File: src/rtl/product_accumulator.sv
// rtl/product_accumulator.sv - sums NTERMS unsigned 8-bit products per result behind valid/ready ports
// Define PRODUCT_ACC_SATURATE_EN to clamp the sum at 2^ACC_W-1 on overflow instead of wrapping.
module product_accumulator #(
  parameter int NTERMS = 4,
  parameter int ACC_W  = 10
) (
  input  logic             CLK,
  input  logic             RST,
  input  logic             START,
  input  logic [7:0]       PRODUCT_IN,
  input  logic             IN_VALID,
  output logic             IN_READY,
  output logic [ACC_W-1:0] ACC_OUT,
  output logic             OUT_VALID,
  input  logic             OUT_READY,
  output logic             OVF,
  output logic [7:0]       BEAT_CNT
);

  typedef enum logic [1:0] {S_IDLE, S_ACCUM, S_DONE} state_t;

  localparam logic [7:0] LP_LAST = 8'(NTERMS);

  state_t           r_state;
  logic [ACC_W-1:0] r_acc;
  logic [ACC_W-1:0] r_acc_out;
  logic             r_ovf;
  logic             r_in_ready;
  logic             r_out_valid;
  logic [7:0]       r_beat_cnt;

  logic             w_accept;
  logic [ACC_W:0]   w_prod_ext;
  logic [ACC_W:0]   w_sum;
  logic             w_carry;
  logic [ACC_W-1:0] w_acc_next;
  logic [7:0]       w_cnt_next;

  // One extra bit on the adder exposes the carry used for overflow detection.
  always_comb begin
    w_prod_ext      = '0;
    w_prod_ext[7:0] = PRODUCT_IN;
    w_sum           = {1'b0, r_acc} + w_prod_ext;
    w_carry         = w_sum[ACC_W];
`ifdef PRODUCT_ACC_SATURATE_EN
    w_acc_next      = w_carry ? '1 : w_sum[ACC_W-1:0];
`else
    w_acc_next      = w_sum[ACC_W-1:0];
`endif
  end

  assign w_accept   = IN_VALID & r_in_ready;
  assign w_cnt_next = r_beat_cnt + 8'd1;

  always_ff @(posedge CLK or posedge RST) begin
    if (RST) begin
      r_state     <= S_IDLE;
      r_acc       <= '0;
      r_acc_out   <= '0;
      r_ovf       <= 1'b0;
      r_in_ready  <= 1'b0;
      r_out_valid <= 1'b0;
      r_beat_cnt  <= '0;
    end else begin
      case (r_state)
        S_IDLE: begin
          if (START) begin
            r_acc      <= '0;
            r_beat_cnt <= '0;
            r_ovf      <= 1'b0;
            r_in_ready <= 1'b1;
            r_state    <= S_ACCUM;
          end
        end

        S_ACCUM: begin
          if (START) begin
            // A beat arriving with the restart becomes beat 1 of the new sum.
            r_ovf <= 1'b0;
            if (w_accept) begin
              r_acc      <= w_prod_ext[ACC_W-1:0];
              r_beat_cnt <= 8'd1;
            end else begin
              r_acc      <= '0;
              r_beat_cnt <= '0;
            end
          end else if (w_accept) begin
            r_acc      <= w_acc_next;
            r_beat_cnt <= w_cnt_next;
            r_ovf      <= r_ovf | w_carry;
            if (w_cnt_next == LP_LAST) begin
              r_acc_out   <= w_acc_next;
              r_out_valid <= 1'b1;
              r_in_ready  <= 1'b0;
              r_state     <= S_DONE;
            end
          end
        end

        S_DONE: begin
          if (OUT_READY) begin
            r_out_valid <= 1'b0;
            r_acc       <= '0;
            r_beat_cnt  <= '0;
            r_ovf       <= 1'b0;
            if (START) begin
              r_in_ready <= 1'b1;
              r_state    <= S_ACCUM;
            end else begin
              r_state <= S_IDLE;
            end
          end
        end

        default: begin
          r_state     <= S_IDLE;
          r_in_ready  <= 1'b0;
          r_out_valid <= 1'b0;
        end
      endcase
    end
  end

  assign IN_READY  = r_in_ready;
  assign OUT_VALID = r_out_valid;
  assign ACC_OUT   = r_acc_out;
  assign OVF       = r_ovf;
  assign BEAT_CNT  = r_beat_cnt;

endmodule

File: config.mk
export PLATFORM = asap7
export DESIGN_NAME = product_accumulator
export DESIGN_NICKNAME = d
export VERILOG_FILES = /design/src/rtl/product_accumulator.sv
export SDC_FILE = /design/constraint.sdc
export NUM_CORES = 1
export LEC_CHECK = 0
export ABC_AREA = 1
export BUFFER_PORTS_ARGS = -buffer_cell BUFx2_ASAP7_75t_R
export CELL_PAD_IN_SITES_DETAIL_PLACEMENT = 1
export CELL_PAD_IN_SITES_GLOBAL_PLACEMENT = 1
export CORE_MARGIN = 1.5
export CORE_UTILIZATION = 42
export CORNER = BC
export DETAILED_ROUTE_END_ITERATION = 10
export PLACE_DENSITY = 0.87
export SYNTH_ARGS = -nofsm -noshare
export SYNTH_HDL_FRONTEND = slang
export SYNTH_SLANG_ARGS = --single-unit
File: constraint.sdc
# times in ps, capacitances in fF
create_clock -name CLK -period 180 [get_ports CLK]
set_input_delay 36 -clock CLK [delete_from_list [all_inputs] [get_ports CLK]]
set_output_delay 36 -clock CLK [all_outputs]
set_load 0.5 [all_outputs]
* After elaboration in Yosys (flattened, before gate mapping)
Index checks and enable logic that the tools add are counted.
Word-level totals: output and inout bits 21, memories kept 0, bits in latches 0, memory bits (read-only) 0, input bits 13, logic and storage cells 63, bits in writable memories 0, register bits after elaboration 33
Cells by class: reduce and logical (&&, ||, !) cells 7, div/mod/pow operators 0, add/subtract/negate cells 2, bitwise logic cells 4, $mul 0, multiplexer cells 34, shifts and indexed selects 0, equal/unequal tests 9, magnitude comparators 0
Operators by type and width (count):
- two-way mux 10 bit | 4
- two-way mux 8 bit | 5
- case mux 10 bit (3 select lines) | 1
- case mux 8 bit (3 select lines) | 1
- two-way mux 1 bit | 14
- AND reduction 4 bit | 3
- adder 10 x 8 -> 11 bit | 1
- two-way mux 2 bit | 5
- != test 2 bit, second input constant | 5
- AND reduction 5 bit | 2
- case mux 1 bit (3 select lines) | 3
- adder 8 x 1 -> 8 bit, second input constant | 1
- equality test 8 x 3 -> 1 bit, second input constant | 1
- case mux 2 bit (3 select lines) | 1
- != test 3 bit, second input constant | 1
- nonzero test 3 bit | 1
- equality test 2 x 1 -> 1 bit, second input constant | 1
- equality test 2 bit, second input constant | 1
- zero test 2 bit | 1
- NOT 1 bit | 2
- bitwise AND 1 bit | 1
- bitwise OR 1 bit | 1

* Longest topological paths before layout
Gate-level depths: netlist of run 1.
depth in word-level cells 6, mapped depth 10, mapped depth without buffers 10

* Worst setup path after synthesis of run 1
No wires, ideal clock.
kind reg2reg, start point reg r_state[1], end point reg r_acc[3], setup time 15.5 ps, required time 164.5 ps, arrival time 182.7 ps, cell stages (with the launch flop) 10, slack -18.2 ps, buffers on the path 1, period minus slack after synthesis 198.2 ps, cell sequence DFFASRHQNx1 -> INVx2 -> NOR2x2 -> NAND2x1 -> NOR2x1 -> NOR2x1 -> BUFx3 -> AND2x2 -> INVx1 -> OAI22x1
On the way: cells in the longest elaborated chain, start to end 3, elaborated cells between the ends (all ways) 9, classes of those cells eq/ne: 5; mux: 1; reduce/logical: 3
RTL lines:
- start, declared | line 24 | state_t r_state;
- start signal, assigned | line 57 | r_state <= S_IDLE;
- start signal, assigned | line 72 | r_state <= S_ACCUM;
- start signal, assigned | line 95 | r_state <= S_DONE;
- equality test 2 x 1 -> 1 bit (tied with other cells) | line 65 | case (r_state)
- != test 3 bit (no line) (tied with other cells)
- AND reduction 4 bit (no line)
- end signal, assigned | line 81 | r_acc <= w_prod_ext[ACC_W-1:0];
- end signal, assigned | line 88 | r_acc <= w_acc_next;
- end, declared | line 25 | logic [ACC_W-1:0] r_acc;
Several ways; a longest one is shown, not always the timed one. A chain may end at the register's enable or synchronous reset.

* Worst setup path after layout of run 1
start point reg r_beat_cnt[0], in the netlist BEAT_CNT[0], end point reg r_acc_out[2], in the netlist ACC_OUT[2]
On the way: cells in the longest elaborated chain, start to end 3
RTL lines:
- start, declared | line 30 | logic [7:0] r_beat_cnt;
- start signal, assigned | line 89 | r_beat_cnt <= w_cnt_next;
- adder 8 x 1 -> 8 bit | line 53 | assign w_cnt_next = r_beat_cnt + 8'd1;
- equality test 8 x 3 -> 1 bit | line 91 | if (w_cnt_next == LP_LAST) begin
- AND reduction 4 bit (no line)
- end signal, assigned | line 92 | r_acc_out <= w_acc_next;
- end, declared | line 26 | logic [ACC_W-1:0] r_acc_out;
Every way passes these cells.

==> key figures, run 1 <==
Status
  – Status: finished, violations left
  – Failing checks: negative setup slack

Hold path
  – Hold_sp: PRODUCT_IN[4]
  – Hold path cells: 2
  – Worst hold path type: input port to register

STA
  – Min Hold Slack: 14.1 ps
  – Final hold viol count: 0
  – Setup Skew: 3.88 ps
  – Endpoints failing setup: 26
  – Min Tclk post-route: 200 ps
  – Worst Max-Slew Pin Slew: 80.6 ps
  – Setup slack after layout: -19.9 ps
  – Setup TNS: -275 ps
  – Fin crit share: 111%
  – Max-slew headroom: 74.8%
  – RSZ-0062 raised after global routing: yes
  – Max frequency: 5000 MHz
  – Pins Over Slew Limit: 0

Yosys
  – Post-synthesis cell type count: 33
  – Post-synthesis cell count: 242
  – Register area share after synthesis: 39.1%
  – Mean Syn Cell Area: 0.132 µm²
  – Adder-cell share of the synthesized area: 1.46%
  – Dominant synthesized flop cell: DFFASRHQNx1
  – Async SR Flop Fraction: 100%
  – Simple-Gate Fraction of Synth Area: 25.3%
  – Compound-Gate Fraction of Synth Area: 19.1%
  – Synthesized cell area: 32.0 µm²
  – Largest family of logic cells by synthesized area: simple AND/OR/NAND/NOR gates
  – Yosys reg bits: 33
  – Ys Warns: 1
  – Xor/xnor share of the synthesized area: 6.52%

CTS
  – H-tree depth: 2
  – Root buf cell: BUFx2
  – CTS Buffer Depth: 2
  – CTS Sinks: 33
  – Reg clk slew, reported paths: 23 ps
  – CTS Buf Count: 5
  – CTS tree: done
  – Clock insertion delay at the later pin of the skew report: 38 ps
  – Post-CTS Hold Buffers: 0

Placement
  – DP Wirelength: 567 µm
  – Placed Area: 41.7 µm²
  – GP Congestion: 0.533
  – DP Worst Slack: -16.0 ps
  – PortBufs: 33
  – DP Cell Count: 411

Layout
  – # diodes: 0
  – Fill count: 563
  – Layout Utilization: 59.5%
  – Area of the multi-input gates: 17.2 µm²
  – Final instance area: 43.3 µm²
  – Layout area overhead: 35.3%
  – Final net count: 374
  – Sequential cell area: 12.5 µm²
  – Final cell count without fillers: 422
  – Share of cells above drive strength 1: 39.4%

Route
  – Vias per cell: 5.78
  – 1st-iter DRT viols: 70
  – Wire per inst: 1.70 µm
  – WL M3: 395 µm
  – Wl on M2: 254 µm
  – Post-route DRC: 0
  – M4 wire len: 48 µm
  – Post-route ant nets: 0
  – Vias: 2440
  – Drt pass-1 iters: 3
  – Total wire length: 716 µm

Floorplan
  – Die Span Y: 11.7 µm
  – IO Pins: 34
  – Total core area: 72.8 µm²
  – Chip width: 11.7 µm
  – Initial core utilization: 44.0%
  – FP Rows: 31
  – Die area: 138 µm²

Pwr
  – Pleak: 26.0 nW
  – Power Total: 1.49 mW
  – Peak supply drop: 7.57 mV
  – Cell Pwr Density: 34400 mW/mm²

Setup path
  – Crit path launch type: register
  – FF-to-FF Start: BEAT_CNT[0]
  – Reg2Reg Depth: 9
  – Crit Path Category: register to register
  – Setup crit end kind: register
  – Worst EP arrival: 234 ps
  – CP required: 214 ps
  – Crit. Startpoint: BEAT_CNT[0]
  – Crit path max fanout: 6

Flow run
  – Max Cap Viol: 0

GRT
  – First-pass GRT wire length: 1.15 mm
  – Tot GR Track Use: 6.45%
  – Largest net degree at the start of global routing: 34
  – Grt ovf: 0
  – Vias in the first global route: 2468
-- cells by family (layout without fill, tap and decap cells) --
| logic type | count (synthesis) | count (layout) |
|---|---|---|
| AO/OA/AOI/OAI | 55 | 55 |
| adder cells (fa/ha/maj) | 3 | 3 |
| XOR/XNOR | 13 | 13 |
| buffers and inverters | 55 | 141 |
| AND/OR/NAND/NOR | 82 | 82 |
| other | 1 | 33 |
| flip-flops | 33 | 33 |
-- cell usage after synthesis (2+ instances only) --
cell type / n / area, µm²
INVx1: 46 / 2.01
DFFASRHQNx1: 33 / 12.5
NOR2x1: 29 / 2.54
NAND2x1: 22 / 1.92
AO21x1: 14 / 1.22
OAI21x1: 10 / 1.17
AND3x1: 9 / 0.787
AOI21x1: 9 / 1.05
AND2x2: 7 / 0.612
AO32x1: 7 / 0.816
XOR2x2: 7 / 1.12
XNOR2x2: 6 / 0.962
INVx2: 5 / 0.292
OA21x2: 5 / 0.510
NAND3x1: 4 / 0.642
NOR2x2: 4 / 0.583
AO21x2: 3 / 0.306
AOI22x1: 3 / 0.437
AO221x1: 2 / 0.292
MAJx2: 2 / 0.262
NAND2x2: 2 / 0.292
OAI22x1: 2 / 0.292
-- power by group --
group | internal (mW) | switching (mW) | leakage [nW]
Combinational | 0.491 | 0.464 | 22.0
Sequential | 0.308 | 0.0635 | 3.61
Clock | 0.0694 | 0.0922 | 0.413
Total | 0.868 | 0.619 | 26.0
-- layer usage --
layer	up-vias	part of all wire (%)	track usage (%)
M7	-	0	0
M6	0	0	0
M5	0	2.4	1.48
M4	24	6.7	1.90
M3	96	55	14.7
M2	1350	35	12.9
M1	970	-	-
-- area by class of cell --
class | instances | share of cell area (%)
clock buffer | 7 | 1.42
inverter | 52 | 5.73
multi-input combinational | 153 | 39.8
sequential | 33 | 28.9
tap | 62 | 4.18
tie | 33 | 3.34
timing repair buffer | 82 | 16.7
-- critical path, stage by stage, from the launching register on --
cell and delay (ps):
DFFASRHQNx1 53, NOR2x2 19, NAND2x2 10, NOR2x2 10, NAND2x1 9, NAND2x1 15, AND4x2 32, BUFx6f 17
NOR2x1 8, AO21x2 19
-- worst paths after layout --
| check | endpoint | slack, ps |
|---|---|---|
| worst max-delay path | ACC_OUT[2] | -20 |
| worst min-delay path | r_acc[4] | 14 |
| max in group asynchronous | OUT_VALID | 137 |
| worst max register to register | ACC_OUT[2] | -20 |
| min in group asynchronous | ACC_OUT[8] | 22 |
| worst min register to register | OUT_VALID | 41 |
-- sequential cells by signal (all words and copies together) (netlist names) --
| signal | flops |
|---|---|
| ACC_OUT | 10 |
| BEAT_CNT | 8 |
| IN_READY | 1 |
| OUT_VALID | 1 |
| OVF | 1 |
| r_acc | 10 |
| r_state | 2 |
-- layout by cell type, fill, tap and decap left out, drive strengths merged --
master     count
AND2           7
AND3           9
AND4           2
AND5           1
AO21          17
AO221          2
AO32           7
AOI21          9
AOI22          3
BUF           89
DFFASRHQN     33
FA             1
INV           52
MAJ            2
NAND2         24
NAND3          5
NOR2          33
OA21           5
OAI21         10
OAI22          2
OR3            1
TIEHI         33
XNOR2          6
XOR2           7
-- timing repair --
action                     4_1_cts  5_1_grt
gates resized for setup          5       12
setup endpoints to repair       27       31
pin swaps                       12       14
setup buffers                    4        1
(Power assumes the default switching activity.)
==> run 2, diff against run 1 <==
Settings changed: ABC_AREA 1 to default, PLACE_DENSITY 0.87 to 0.86.
==> key figures, run 2 <==
Layout
  – Most common cell after layout, fill and taps aside: BUFx3
  – Final net count: 386
  – Share of cells above drive strength 1: 47.0%
  – Layout area overhead: 37.0%
  – # diodes: 0
  – Most frequent cells in the layout: BUFx3, INVx1, BUFx2, DFFASRHQNx1, TIEHIx1

Placement
  – DP Wirelength: 625 µm
  – PortBufs: 33
  – GP Congestion: 0.511
  – DP Worst Slack: -29.1 ps

Status
  – Status: finished, violations left
  – Failing checks: negative setup slack

Floorplan
  – Total core area: 76.0 µm²
  – Die Span Y: 11.8 µm
  – FP Rows: 32
  – Die area: 140 µm²
  – IO Pins: 34
  – Initial core utilization: 43.0%
  – Chip width: 11.8 µm

GRT
  – First-pass GRT wire length: 1.28 mm
  – Grt ovf: 0
  – Tot GR Track Use: 7.02%
  – Largest net degree at the start of global routing: 34
  – Vias in the first global route: 2763

STA
  – RSZ-0062 raised after global routing: yes
  – Min Tclk post-route: 214 ps
  – Endpoints failing setup: 18
  – Max frequency: 4680 MHz
  – Pins Over Slew Limit: 0
  – Max-slew headroom: 72.4%
  – Setup slack after layout: -33.5 ps
  – Fin crit share: 119%
  – Setup TNS: -288 ps
  – Setup Skew: 4.91 ps
  – Worst Max-Slew Pin Slew: 88.3 ps
  – Final hold viol count: 0

Yosys
  – Yosys top cell by area: DFFASRHQNx1
  – Register area share after synthesis: 38.3%
  – Post-synthesis cell count: 242
  – Count leader, synth: INVx1
  – Synth top area cells: DFFASRHQNx1, AO21x1, INVx1
  – Async SR Flop Fraction: 100%
  – Yosys reg bits: 33
  – Post-synthesis cell type count: 37
  – Mean Syn Cell Area: 0.135 µm²
  – Ys Warns: 1
  – Top cells by count, synth: INVx1, DFFASRHQNx1, AO21x1
  – Dominant synthesized flop cell: DFFASRHQNx1
  – Yosys top cell area share: 38.3%
  – Synthesized cell area: 32.7 µm²

Setup path
  – Crit path max fanout: 3
  – Reg2Reg Depth: 8
  – CP endpoint: ACC_OUT[8]
  – FF-to-FF Start: r_acc[0]
  – Crit path launch type: register
  – CP required: 207 ps
  – RR Endpoint: ACC_OUT[8]
  – Reg-to-reg setup timing slack: -34 ps
  – Worst EP arrival: 240 ps
  – Crit Path Category: register to register
  – Setup crit end kind: register
  – Crit. Startpoint: r_acc[0]

Pwr
  – Pleak: 25.7 nW
  – Peak supply drop: 6.95 mV
  – Power Total: 1.65 mW
  – Cell Pwr Density: 36900 mW/mm²

CTS
  – Reg clk slew, reported paths: 25 ps
  – Root buf cell: BUFx2
  – CTS Sinks: 33
  – CTS Buf Count: 5
  – CTS Buffer Depth: 2
  – CTS tree: done
  – Clock insertion delay at the later pin of the skew report: 39 ps
  – H-tree depth: 2

Route
  – Wire per inst: 1.81 µm
  – Total wire length: 789 µm
  – 1st-iter DRT viols: 57
  – Post-route ant nets: 0
  – Drt pass-1 iters: 4
  – Vias per cell: 6.32
  – Post-route DRC: 0
  – Vias: 2757

Hold path
  – Worst hold path type: input port to register

Flow run
  – Max Cap Viol: 0
==> run 2: cell count changes in the layout (fill, tap and decap cells not counted), moves of 8 or more <==
| cell | previous run | this run |
|---|---|---|
| NOR2x1 | 25 | 5 |
| OAI21x1 | 10 | 2 |
| AO21x1 | 14 | 29 |
| NOR2x2 | 8 | 0 |
| NAND2x1 | 21 | 6 |
| BUFx3 | 42 | 60 |
==> run 2: worst max-delay path: stages, from the launching register on <==
cell and delay (ps):
DFFASRHQNx1 47, INVx1 13, AND2x2 18, FAx1 18, MAJx2 25, AO21x1 17
OA211x2 26, XNOR2x2 22, OA21x2 15
==> run 2: cell type report <==
class	instances	area [µm²]
timing repair buffer	101	8.75
sequential	33	12.5
tap	64	1.87
tie	33	1.44
multi-input combinational	152	17.5
clock buffer	7	0.612
fill	594	31.2
inverter	46	2.10
==> run 2: power by group <==
part | internal [mW] | switching (mW)
Sequential | 0.369 | 0.0659
Combinational | 0.621 | 0.435
Clock | 0.0694 | 0.0921
Total | 1.06 | 0.593
==> run 2: metal layers <==
metal / vias up / GRT usage [%] / routed length (µm)
M5: 0 / 1.73 / 17
M6: 0 / 0 / 0
M1: 1050 / - / -
M4: 20 / 1.97 / 53
M2: 1568 / 14.8 / 298
M3: 119 / 15.4 / 419
M7: - / 0 / 0
==> run 2: kinds of logic after synthesis <==
logic type      share of synthesized area [%]
buf+inv                                  9.18
flops                                    38.3
fa+ha+maj                                1.43
compound gates                           26.6
xor+xnor                                 8.43
simple gates                             16.0
other cells                             0.134
==> run 2: repair_timing <==
action                                 CTS  global route
endpoints found under the hold margin    0             0
resized for setup                        4             4
hold buffers                             0             0
gates cloned                             1             0
setup endpoints to repair               24            24
pin swaps                               11            16
setup buffers                           10             4
==> run 2: how the worst min path moves through the flow <==
| stage | start | endpoint | slack (ps) | cells after the start |
|---|---|---|---|---|
| detailed placement | r_acc[8] | r_acc[8] | 39 | 1 |
| global placement | r_acc[8] | r_acc[8] | 38 | 1 |
| finish | PRODUCT_IN[7] | r_acc[7] | 17 | 2 |
| CTS | PRODUCT_IN[7] | r_acc[7] | 17 | 2 |
| global route | PRODUCT_IN[7] | r_acc[7] | 15 | 2 |
| floorplan | r_acc[8] | r_acc[8] | 37 | 1 |
==> run 2: per-stage QoR <==
step | instances | utilization, % | hold WS [ps] | area [µm²]
2_1_floorplan | 274 | - | 36.9 | 34.4
3_3_place_gp | 414 | 56.0 | 37.9 | 42.6
3_5_place_dp | 414 | 56.0 | 39.0 | 42.6
4_1_cts | 432 | 58.3 | 16.6 | 44.4
5_1_grt | 436 | 58.9 | 14.6 | 44.8
6_report | 436 | 58.9 | 16.8 | 44.8
